<file path="src/rtl/rtc_bus_pkg.sv">
// Shared definitions for the RTC bus arbiter: state encoding, default phase
// timings and requester port identifiers.
package rtc_bus_pkg;

  typedef enum logic [2:0] {
    IDLE      = 3'd0,
    A_SETUP   = 3'd1,
    A_STROBE  = 3'd2,
    A_HOLD    = 3'd3,
    D_SETUP   = 3'd4,
    D_STROBE  = 3'd5,
    D_HOLD    = 3'd6,
    GAP       = 3'd7
  } state_t;

  localparam int DEF_T_SETUP = 2;
  localparam int DEF_T_PULSE = 8;
  localparam int DEF_T_HOLD  = 2;
  localparam int DEF_T_GAP   = 4;
  localparam int DEF_CW      = 4;

  localparam logic PORT_W = 1'b0;
  localparam logic PORT_R = 1'b1;

endpackage

</file>
<file path="src/rtl/rtc_phase_timer.sv">
// Loadable down-counter timing each bus phase; 'last' marks the final cycle
// of the phase so the FSM can advance on the following edge.
module rtc_phase_timer #(
  parameter int CW = 4
) (
  input  logic          clk,
  input  logic          reset,
  input  logic          load,
  input  logic [CW-1:0] load_val,
  output logic          last
);

  logic [CW-1:0] count_reg;

  always_ff @(posedge clk) begin
    if (!reset) begin
      count_reg <= '0;
    end else if (load) begin
      count_reg <= load_val;
    end else if (count_reg > CW'(1)) begin
      count_reg <= count_reg - CW'(1);
    end
  end

  assign last = (count_reg == CW'(1));

endmodule

</file>
<file path="src/rtl/rtc_bus_arbiter.sv">
// Round-robin arbiter for the external RTC multiplexed bus: runs one address
// phase plus one data phase per grant, with registered pad and strobe outputs.
module rtc_bus_arbiter
  import rtc_bus_pkg::*;
#(
  parameter int T_SETUP = DEF_T_SETUP,
  parameter int T_PULSE = DEF_T_PULSE,
  parameter int T_HOLD  = DEF_T_HOLD,
  parameter int T_GAP   = DEF_T_GAP,
  parameter int CW      = DEF_CW
) (
  input  logic       clk,
  input  logic       reset,
  input  logic       req_w,
  input  logic [7:0] addr_w,
  input  logic [7:0] wdata_w,
  input  logic       req_r,
  input  logic [7:0] addr_r,
  output logic       ack_w,
  output logic       ack_r,
  output logic [7:0] rdata,
  output logic       busy,
  input  logic [7:0] bus_in,
  output logic [7:0] bus_out,
  output logic       bus_oe,
  output logic       chip_select,
  output logic       read,
  output logic       write,
  output logic       a_d
);

  state_t     state_reg, state_next;
  logic       dir_reg, dir_next;
  logic       last_grant_reg, last_grant_next;
  logic [7:0] addr_reg, addr_next;
  logic [7:0] wdata_reg, wdata_next;
  logic [7:0] rdata_reg;
  logic       ack_w_reg, ack_r_reg;
  logic       cs_reg, rd_reg, wr_reg, ad_reg, oe_reg;
  logic       cs_next, rd_next, wr_next, ad_next, oe_next;
  logic [7:0] out_reg, out_next;
  logic          timer_load, phase_last;
  logic [CW-1:0] timer_val;

  function automatic logic [CW-1:0] phase_len(input state_t s);
    case (s)
      A_SETUP, D_SETUP:   return CW'(T_SETUP);
      A_STROBE, D_STROBE: return CW'(T_PULSE);
      A_HOLD, D_HOLD:     return CW'(T_HOLD);
      GAP:                return CW'(T_GAP);
      default:            return '0;
    endcase
  endfunction

  rtc_phase_timer #(.CW(CW)) u_timer (
    .clk      (clk),
    .reset    (reset),
    .load     (timer_load),
    .load_val (timer_val),
    .last     (phase_last)
  );

  always_comb begin
    state_next      = state_reg;
    dir_next        = dir_reg;
    last_grant_next = last_grant_reg;
    addr_next       = addr_reg;
    wdata_next      = wdata_reg;
    case (state_reg)
      IDLE: begin
        if (req_w && (!req_r || last_grant_reg == PORT_R)) begin
          state_next      = A_SETUP;
          dir_next        = PORT_W;
          last_grant_next = PORT_W;
          addr_next       = addr_w;
          wdata_next      = wdata_w;
        end else if (req_r) begin
          state_next      = A_SETUP;
          dir_next        = PORT_R;
          last_grant_next = PORT_R;
          addr_next       = addr_r;
        end
      end
      A_SETUP:  if (phase_last) state_next = A_STROBE;
      A_STROBE: if (phase_last) state_next = A_HOLD;
      A_HOLD:   if (phase_last) state_next = D_SETUP;
      D_SETUP:  if (phase_last) state_next = D_STROBE;
      D_STROBE: if (phase_last) state_next = D_HOLD;
      D_HOLD:   if (phase_last) state_next = GAP;
      GAP:      if (phase_last) state_next = IDLE;
      default:  state_next = IDLE;
    endcase
    timer_load = (state_next != state_reg);
    timer_val  = phase_len(state_next);
  end

  // Pad and strobe values are decoded from the next state and registered,
  // so the external chip never sees decode glitches.
  always_comb begin
    cs_next  = 1'b1;
    rd_next  = 1'b1;
    wr_next  = 1'b1;
    ad_next  = 1'b0;
    oe_next  = 1'b0;
    out_next = '0;
    case (state_next)
      A_SETUP, A_HOLD: begin
        oe_next  = 1'b1;
        out_next = addr_next;
      end
      A_STROBE: begin
        oe_next  = 1'b1;
        out_next = addr_next;
        cs_next  = 1'b0;
        wr_next  = 1'b0;
      end
      D_SETUP, D_HOLD: begin
        ad_next = 1'b1;
        if (dir_next == PORT_W) begin
          oe_next  = 1'b1;
          out_next = wdata_next;
        end
      end
      D_STROBE: begin
        ad_next = 1'b1;
        cs_next = 1'b0;
        if (dir_next == PORT_W) begin
          oe_next  = 1'b1;
          out_next = wdata_next;
          wr_next  = 1'b0;
        end else begin
          rd_next = 1'b0;
        end
      end
      default: ;
    endcase
  end

  always_ff @(posedge clk) begin
    if (!reset) begin
      state_reg      <= IDLE;
      dir_reg        <= PORT_W;
      last_grant_reg <= PORT_R;
      addr_reg       <= '0;
      wdata_reg      <= '0;
      rdata_reg      <= '0;
      ack_w_reg      <= 1'b0;
      ack_r_reg      <= 1'b0;
      cs_reg         <= 1'b1;
      rd_reg         <= 1'b1;
      wr_reg         <= 1'b1;
      ad_reg         <= 1'b0;
      oe_reg         <= 1'b0;
      out_reg        <= '0;
    end else begin
      state_reg      <= state_next;
      dir_reg        <= dir_next;
      last_grant_reg <= last_grant_next;
      addr_reg       <= addr_next;
      wdata_reg      <= wdata_next;
      ack_w_reg      <= (state_reg == D_HOLD) && phase_last && (dir_reg == PORT_W);
      ack_r_reg      <= (state_reg == D_HOLD) && phase_last && (dir_reg == PORT_R);
      if ((state_reg == D_STROBE) && phase_last && (dir_reg == PORT_R)) begin
        rdata_reg <= bus_in;
      end
      cs_reg  <= cs_next;
      rd_reg  <= rd_next;
      wr_reg  <= wr_next;
      ad_reg  <= ad_next;
      oe_reg  <= oe_next;
      out_reg <= out_next;
    end
  end

  assign busy        = (state_reg != IDLE);
  assign ack_w       = ack_w_reg;
  assign ack_r       = ack_r_reg;
  assign rdata       = rdata_reg;
  assign chip_select = cs_reg;
  assign read        = rd_reg;
  assign write       = wr_reg;
  assign a_d         = ad_reg;
  assign bus_oe      = oe_reg;
  assign bus_out     = out_reg;

endmodule

</file>
<file path="config.mk">
export PLATFORM = asap7
export DESIGN_NAME = rtc_bus_arbiter
export DESIGN_NICKNAME = d
export VERILOG_FILES = /design/src/rtl/rtc_bus_pkg.sv /design/src/rtl/rtc_phase_timer.sv /design/src/rtl/rtc_bus_arbiter.sv
export SDC_FILE = /design/constraint.sdc
export NUM_CORES = 1
export LEC_CHECK = 0
export CORE_ASPECT_RATIO = 1.1
export CORE_MARGIN = 2
export CORE_UTILIZATION = 40
export CORNER = TC
export CTS_CLUSTER_SIZE = 20
export DETAILED_ROUTE_END_ITERATION = 12
export DONT_BUFFER_PORTS = 1
export GPL_TIMING_DRIVEN = 1
export PLACE_DENSITY_LB_ADDON = 0.08
export REMOVE_ABC_BUFFERS = 1
export SLEW_MARGIN = 20
export SYNTH_ARGS = -nofsm -noshare
export SYNTH_HDL_FRONTEND = slang
export SYNTH_SLANG_ARGS = --single-unit
</file>
<file path="constraint.sdc">
# times in ps, capacitances in fF
create_clock -name clk -period 300 [get_ports clk]
set_input_delay 30 -clock clk [delete_from_list [all_inputs] [get_ports clk]]
set_output_delay 30 -clock clk [all_outputs]
set_load 3 [all_outputs]
</file>
## After elaboration in Yosys (flattened, before gate mapping)

Index checks and enable logic that the tools add are counted.

- Add/subtract/negate cells: 1
- Order comparisons: 1
- Eq/ne operators: 16
- Multiplexer cells: 31
- Bitwise gates (word level): 1
- Reductions and logical operators: 18

Operators with widths:

| cell | number |
|---|---|
| 8-bit 2-to-1 mux | 6 |
| 3-bit 2-to-1 mux | 9 |
| 3-bit == test, second input constant | 8 |
| 3-bit case mux with 8 select lines | 1 |
| 8-bit case mux with 2 select lines | 1 |
| 3-bit by 2-bit == test with 1-bit output, second input constant | 4 |
| 4-bit case mux with 3 select lines | 1 |
| 1-bit 2-to-1 mux | 9 |
| 4-bit 2-to-1 mux | 2 |
| 3-bit by 1-bit == test with 1-bit output, second input constant | 2 |
| 1-bit logical AND | 6 |
| 3-bit OR reduction | 2 |
| 4-bit by 1-bit == test with 1-bit output, second input constant | 1 |
| 4-bit by 1-bit > comparator with 1-bit output, second input constant | 1 |
| 1-bit case mux with 2 select lines | 2 |
| 2-bit AND reduction | 2 |
| 2-bit nonzero test | 2 |
| 4-bit OR reduction | 1 |
| 4-bit by 1-bit subtractor with 4-bit output, second input constant | 1 |
| 3-bit zero test | 1 |
| 3-bit inequality test | 1 |
| 3-bit nonzero test | 1 |
| 2-bit OR reduction | 1 |
| 1-bit zero test | 1 |
| other kinds (2) | 2 |

- Register bits: 48
- Logic and storage cells: 83

## Logic depth before layout (Yosys ltp)

Gate-level depths: netlist of the first run.

- Depth in word-level cells: 9
- Mapped depth: 8
- Gate-level depth less buffers: 6

## By module

From an unflattened synthesis of the first run, not the netlist that was laid out.

- Cells, all modules: 237
- Area total of the unflattened synthesis: 31.814 um^2

Modules (own cells, without submodules):

| module | instances | cells an instance | area each (um^2) | seq. area each (um^2) |
|---|---|---|---|---|
| rtc_bus_arbiter | 1 | 214 | 28.577 | 12.830 |
| rtc_phase_timer | 1 | 23 | 3.237 | 1.166 |

## Worst setup path after synthesis of the first run

No wires, ideal clock.

- Kind: reg-to-reg
- From: register u_timer.count_reg[1]
- To: register rdata_reg[5], in the netlist rdata[5]
- Library setup time: 20.1 ps
- Arrival: 266.8 ps
- Data required time: 279.9 ps
- Setup slack: 13.1 ps
- Cell stages (with the launch flop): 8
- Path buffers: 2
- Path through: DFFHQNx1 NAND3x2 OR3x1 OR4x1 BUFx3 BUFx6f NAND2x1 OA211x2

- Cells in the longest elaborated chain, start to end: 3

Ends and longest elaborated chain:

| what | RTL line | text |
|---|---|---|
| start, declared | rtc_phase_timer.sv:13 | `logic [CW-1:0] count_reg;` |
| start signal, assigned | rtc_phase_timer.sv:19 | `count_reg <= load_val;` |
| start signal, assigned | rtc_phase_timer.sv:21 | `count_reg <= count_reg - CW'(1);` |
| 4-bit by 1-bit == test with 1-bit output | rtc_phase_timer.sv:25 | `assign last = (count_reg == CW'(1));` |
| 1-bit logical AND (2 in series) | rtc_bus_arbiter.sv:163 | `if ((state_reg == D_STROBE) && phase_last && (dir_reg == PORT_R)) begin` |
| end signal, assigned | rtc_bus_arbiter.sv:164 | `rdata_reg <= bus_in;` |
| end, declared | rtc_bus_arbiter.sv:37 | `logic [7:0] rdata_reg;` |

Every way passes these cells.
A chain may end at the register's enable or synchronous reset.

## Worst setup path in the final report of the first run

- From: register u_timer.count_reg[1]
- To: register rdata_reg[6], in the netlist rdata[6]

The elaborated chain is that of the path after synthesis.

==> out/summary.txt, run 1 <==
Tightest Hold Check Type = input port to flop
Latest clock arrival within the worst-skew pair = 57 ps
DRT antenna net count = 0
DR pass1 iterations = 3
Placer's final routability congestion estimate = 0.5246
Critical Path Most Common Cell = BUFx3
CP max-delay cell = DFFHQNx1
Synthesized area = 33.97 sq um
Critical path's largest stage delay = 62 ps
Static leakage = 35.39 nW
WP buf/inv = 3
Total CTS buffers = 5
# IOs = 60
Core Area = 82.16 sq um
GR Layer Usage M3 = 0.09427
Max cap viols = 0
Share of cells above drive strength 1 = 0.5145
Crit-path max FO = 16
Die height = 13.67 um
Clock sinks = 48
Nature of the critical path endpoint = flop
Netlist cell types = 31
R2r setup slk = 9 ps
Status = complete, no violations
Grt peak-use layer = M2
Initial drt markers = 41
Worst clock skew = 5.503 ps
Worst-path clk slew = 43 ps
Synth warn = 1
Vias in the first global route = 2340
M2 GRT Util = 0.1168
Die Width = 12.79 um
M4 usage = 0.01693
Most area-consuming cells after synthesis = DFFHQNx1 41%, AND2x2 8.0%, OA211x2 7.2%
Rows = 35
Synth Register Bits = 48
Final WL = 750 um
PnR worst setup slack = 9.105 ps
Avg Synthesized Cell Area = 0.1297 sq um
Synth-to-layout area growth = 16.48%
Hold WS = 2.773 ps
IO buf count = 0
Cells along the critical path = BUFx3, NAND3x2, OR3x1, OR4x1, BUFx3, NAND2x1, OA211x2, BUFx2
Die area = 174.7 sq um
GRT Total Usage = 0.05113
Power Density = 12460 nW/um^2
FMAX = 3.438 GHz
Vias per cell = 6.391
Worst Max-Slew Pin Slew = 139.2 ps
WS Path Type = flop to flop
Sequential area share after synthesis = 0.4120
Synth Instances = 262
Worst Path Required = 346 ps
Crit path time final = 290.9 ps
Arrival time at the worst endpoint = 337 ps
Post-DR wirelength/cell = 1.969 um
Clock Tree Buf Depth = 2
Via count of the routed design = 2435
CP delay by family, top = simple AND/OR/NAND/NOR gates
Nets@finish = 346
First-pass GRT wire length = 1144 um
Final routed DRC violation total = 0
Initial Util = 0.4135
Pin count of the biggest net entering global routing = 37
Max VDD drop = 2980 uV
CTS tree = done
Count of pins over their slew limit = 0
Endpoints failing setup = 0
Grt ovf = 0
Slew HR = 0.5649
Final Instance Area = 39.57 sq um
Dpl ws = 19.11 ps
HPWL Detailed = 519.7 um
Post-CTS setup buffers = 0
Antenna fix cells = 0
Critical path launch point type = flop
Yosys top cell area share = 0.4120
Post-layout util = 0.4816
Filler cell count = 444
RSZ-0062 raised after global routing = false
Fin crit share = 0.9697
Dpl cell area = 35.50 sq um
Largest area contributor in the netlist = DFFHQNx1
CTS H-tree depth = 2
Root buffer cell = BUFx2
Final-report hold violation count = 0
[worst paths after layout]
path / startpoint / to / cells after the start
worst max-delay path: u_timer.count_reg[1] / rdata[6] / 8
worst min-delay path: wdata_w[3] / wdata_reg[3] / 3
worst max register to register: u_timer.count_reg[1] / rdata[6] / 8
worst min register to register: dir_reg / ack_w / 1
[layout by cell type, fill, tap and decap left out, drive strengths merged, types with 3 or more instances in the layout]
cell type / Yosys / layout
OAI21: 4 / 4
OA21: 24 / 24
BUF: 18 / 66
NAND2: 18 / 18
OA211: 21 / 21
OA222: 8 / 8
NOR2: 8 / 8
OR3: 3 / 3
INV: 41 / 42
AND3: 10 / 10
AND2: 31 / 31
AO21: 10 / 10
DFFHQN: 48 / 48
AND5: 3 / 3
[repair_timing]
action / in CTS / in global routing
gates resized for setup: 0 / 0
hold endpoints to repair: 39 / 1
hold buffers: 43 / 3
[kinds of logic after synthesis]
| logic type | synth area share |
|---|---|
| compound gates | 0.2498 |
| xor+xnor | 0.009442 |
| buf+inv | 0.1069 |
| flops | 0.4120 |
| simple gates | 0.2219 |
[cell usage after synthesis (all sizes together)]
cell,number
OA21,24
AOI21,2
AO211,1
AND5,3
AO21,10
AO32,2
DFFHQN,48
INV,41
OA211,21
OR2,1
OAI21,4
OR4,2
NAND3,2
NOR2,8
AND4,2
XNOR2,1
OA222,8
BUF,18
AND2,31
XOR2,1
OA22,1
AND3,10
OR3,3
NAND2,18
[power by group]
part	switching (W)	internal (W)	total [W]
Sequential	0.00000862	0.000216	0.000225
Combinational	0.0000834	0.0000885	0.000172
Clock	0.0000606	0.0000357	0.0000963
[worst reg2reg max path, stage delays in order (launching register included)]
cell and delay [ps]:
DFFHQNx1 62, BUFx3 28, NAND3x2 18, OR3x1 36, OR4x1 39, BUFx3 34
NAND2x1 20, OA211x2 27, BUFx2 18
[through the flow]
stage          setup TNS (ps)   power, W  cells
6_report                    0  0.0004932    381
4_1_cts                     0  0.0004963    378
3_3_place_gp                0  0.0003895    327
2_1_floorplan          -36.67  0.0003632    244
5_1_grt                     0  0.0005108    381
3_5_place_dp                0  0.0003892    327
[cell type report]
| class | count | area (sq um) | area share |
|---|---|---|---|
| multi-input combinational | 155 | 16.34 | 0.4130 |
| sequential | 48 | 14.00 | 0.3537 |
| timing repair buffer | 59 | 4.549 | 0.1150 |
| tap | 70 | 2.041 | 0.05158 |
| inverter | 41 | 1.925 | 0.04864 |
| clock buffer | 7 | 0.6415 | 0.01621 |
| clock inverter | 1 | 0.07290 | 0.001842 |
[metal layers]
layer  vias to the layer above  wire [um]
M1                         977          -
M2                        1298        326
M3                         120        317
M4                          40         56
M5                           0         49
M6                           0          0
M7                           -          0
Note: power is estimated with default switching activity, not from simulation.
==> run 2, diff against run 1 <==
Settings changed: ABC_AREA set to 1, TNS_END_PERCENT set to 100.
==> out/summary.txt, run 2 <==
First-pass GRT wire length = 1227 um (+7.3%)
Endpoints failing setup = 0 (unchanged)
CTS H-tree depth = 2 (unchanged)
Synth warn = 1 (unchanged)
CP max-delay cell = DFFHQNx2
Reg power frac = 0.410 (-0.046)
P_int = 0.0003695 W (+8.5%)
Filler cell count = 530 (+19%)
Main combinational cell family by area after synthesis = simple AND/OR/NAND/NOR gates
Crit path time final = 287.0 ps (-3.916 ps)
Most frequent cell after synthesis = NOR2x1
Vias in the first global route = 2538 (+8.5%)
Worst clock skew = 5.617 ps (+0.1140 ps)
Simple-gate area share of the yosys netlist = 0.3257 (+0.1038)
WS Path Type = flop to flop
Worst Max-Slew Pin Slew = 117.8 ps (-21.45 ps)
Cells along the critical path = BUFx6f, NAND2x1, AND2x2, NAND2x1, NAND2x2, OAI21x1, BUFx3, NOR2x1, NOR2x1, NOR2x1
Synth Instances = 338 (+29%)
Netlist cell types = 26 (-16%)
Initial drt markers = 42 (+2.4%)
Most area-consuming cells after synthesis = DFFHQNx1 36%, NOR2x1 17%, INVx1 7.1%
Nets@finish = 413 (+19%)
Hold WS = 8.894 ps (+6.121 ps)
Core Area = 93.87 sq um (+14%)
Synth-to-layout area growth = 16.10%
RSZ-0062 raised after global routing = false
Power Density = 11880 nW/um^2 (-4.7%)
R2R cell count = 10 (+2)
Total negative slack = 0 ps (unchanged)
Pin count of the biggest net entering global routing = 22 (-41%)
Commonest cells after routing, fill and taps aside = 74 x NOR2x1, 64 x INVx1, 47 x DFFHQNx1
Critical path launch point type = flop
Fraction of the mapped netlist area in adder cells = 0 (unchanged)
Routed M2 length = 302 um (-7.4%)
Die height = 14.40 um (+5.3%)
Total CTS buffers = 5 (unchanged)
Largest area contributor in the netlist = DFFHQNx1
Share of cells above drive strength 1 = 0.2725 (-0.2420)
Async SR Flop Fraction = 0 (unchanged)
Post-synthesis xor/xnor area fraction = 0.02040 (+0.01096)
Worst Path Required = 345 ps (about the same)
Synth Register Bits = 48 (unchanged)
Die Width = 13.45 um (+5.2%)
DR pass1 iterations = 3 (unchanged)
Crit-path max FO = 5 (-11)
Hold Path Depth = 5 (+2)
Final-report hold violation count = 0 (unchanged)
GRT Total Usage = 0.04860 (-0.002529)
Final routed DRC violation total = 0 (unchanged)
Max VDD drop = 2937 uV (-1.5%)
HPWL Detailed = 594.6 um (+14%)
Clock sinks = 48 (unchanged)
Status = complete, no violations
Arrival time at the worst endpoint = 332 ps (-5 ps)
Commonest register cell after synthesis = DFFHQNx1
Final WL = 757 um (+0.93%)
Slew HR = 0.6319 (+0.06702)
CTS tree = done
CP delay by family, top = simple AND/OR/NAND/NOR gates
# IOs = 60 (unchanged)
Routed wl M3 = 352 um (+11%)
FMAX = 3.485 GHz (+1.4%)
Clock Tree Buf Depth = 2 (unchanged)
Critical path's largest stage delay = 83 ps (+21 ps)
Vias per cell = 5.701 (-11%)
Grt ovf = 0 (unchanged)
Static leakage = 38.91 nW (+9.9%)
Via count of the routed design = 2577 (+5.8%)
Sequential area share after synthesis = 0.3561 (-0.05593)
Multi-input logic area = 21.18 sq um (+30%)
Die area = 193.6 sq um (+11%)
Fin crit share = 0.9566 (-0.01305)
Tightest Hold Check Type = input port to flop
Yosys top cell area share = 0.3561 (-0.05593)
Total length of routed M4 wires = 57 um (+1.8%)
Design Power = 0.0005420 W (+9.9%)
Count of pins over their slew limit = 0 (unchanged)
Avg Synthesized Cell Area = 0.1163 sq um (-10%)
Post-layout util = 0.4862 (+0.004543)
Post-synthesis compound-gate area fraction = 0.1914 (-0.05839)
Switch share = 0.3182 (+0.008654)
Comb pwr share = 0.308 (-0.041)
Synthesized area = 39.31 sq um (+16%)
Worst-path clk slew = 45 ps (about the same)
IO buf count = 0 (unchanged)
Net Sw Power = 0.0001725 W (+13%)
WP buf/inv = 2 (-1)
Register area = 14.01 sq um (+0.10%)
Antenna fix cells = 0 (unchanged)
Most frequent cells after synthesis = 75 x NOR2x1, 64 x INVx1, 48 x DFFHQNx1
Root buffer cell = BUFx2
Critical Path Most Common Cell = NOR2x1
Nature of the critical path endpoint = flop
Cell depth of the worst setup path = 10 (+2)
Most common cell after layout, fill and taps aside = NOR2x1
Clock network fraction of total power = 0.282 (+0.087)
Max cap viols = 0 (unchanged)
Post-DR wirelength/cell = 1.675 um (-15%)
DRT antenna net count = 0 (unchanged)
Latest clock arrival within the worst-skew pair = 57 ps (about the same)
Rows = 37 (+5.7%)
Placer's final routability congestion estimate = 0.5214 (-0.61%)
Initial Util = 0.4188 (+0.005283)
run 2: cell count changes in the layout (fill, tap and decap cells not counted), sizes merged, moves of 9 or more:
cell / before / now
AND2: 31 / 12
AO21: 10 / 21
AOI21: 2 / 18
BUF: 66 / 57
INV: 42 / 65
NOR2: 8 / 77
NOR3: 0 / 9
OA21: 24 / 13
OA211: 21 / 8
run 2: worst paths after layout:
check	startpoint	endpoint	slack, ps
worst max-delay path	state_reg[1]	bus_out[6]	13
worst max register to register	state_reg[1]	bus_out[6]	13
worst min-delay path	addr_w[5]	addr_reg[5]	9
worst min register to register	wdata_reg[2]	wdata_reg[2]	67
run 2: layout make-up:
cell class,instances,area share
Clock buffer,8,0.02971
Sequential cell,48,0.3070
Tap cell,74,0.04728
Timing Repair Buffer,49,0.08914
Inverter,65,0.06262
Multi-Input combinational cell,208,0.4642
run 2: tightest hold or removal path, cell delays in order:
cell,delay [ps]
INVx1,5
NOR2x1,9
AO21x1,19
AOI21x1,14
NOR2x1,9
run 2: what timing repair did:
item	4_1_cts	5_1_grt
endpoints found under the hold margin	35	0
gates resized for setup	1	1
pin swaps	1	0
setup buffers	2	2
hold buffers	27	0
endpoints found under the setup margin	8	8
run 2: power groups by stage:
stage,Clock (W),Sequential [W],Combinational (W)
finish,0.000153,0.000222,0.000167
global route,0.000160,0.000223,0.000178
CTS,0.000156,0.000222,0.000167
detailed placement,0,0.000231,0.000159
global placement,0,0.000231,0.000160
floorplan,0,0.000233,0.000130
run 2: metrics by stage:
step / cell area, sq um / std cells / setup WS (ps)
2_1_floorplan: 37.98 / 321 / -71.34
3_3_place_gp: 41.89 / 413 / 0.6106
3_5_place_dp: 41.89 / 413 / -4.197
4_1_cts: 45.40 / 450 / 5.524
5_1_grt: 45.64 / 452 / 0.2932
6_report: 45.64 / 452 / 13.02
run 2: cells by family after synthesis:
| family | after synthesis |
|---|---|
| XOR/XNOR | 5 |
| AND/OR/NAND/NOR | 132 |
| AO/OA/AOI/OAI | 71 |
| buffers and inverters | 82 |
| flip-flops | 48 |
run 2: routing by layer:
layer,vias to the layer above,GRT usage,part of all wire
M7,-,0,0
M1,1110,-,-
M5,0,0.01917,0.058
M2,1327,0.1027,0.40
M3,98,0.09614,0.46
M6,0,0,0
M4,42,0.01905,0.075
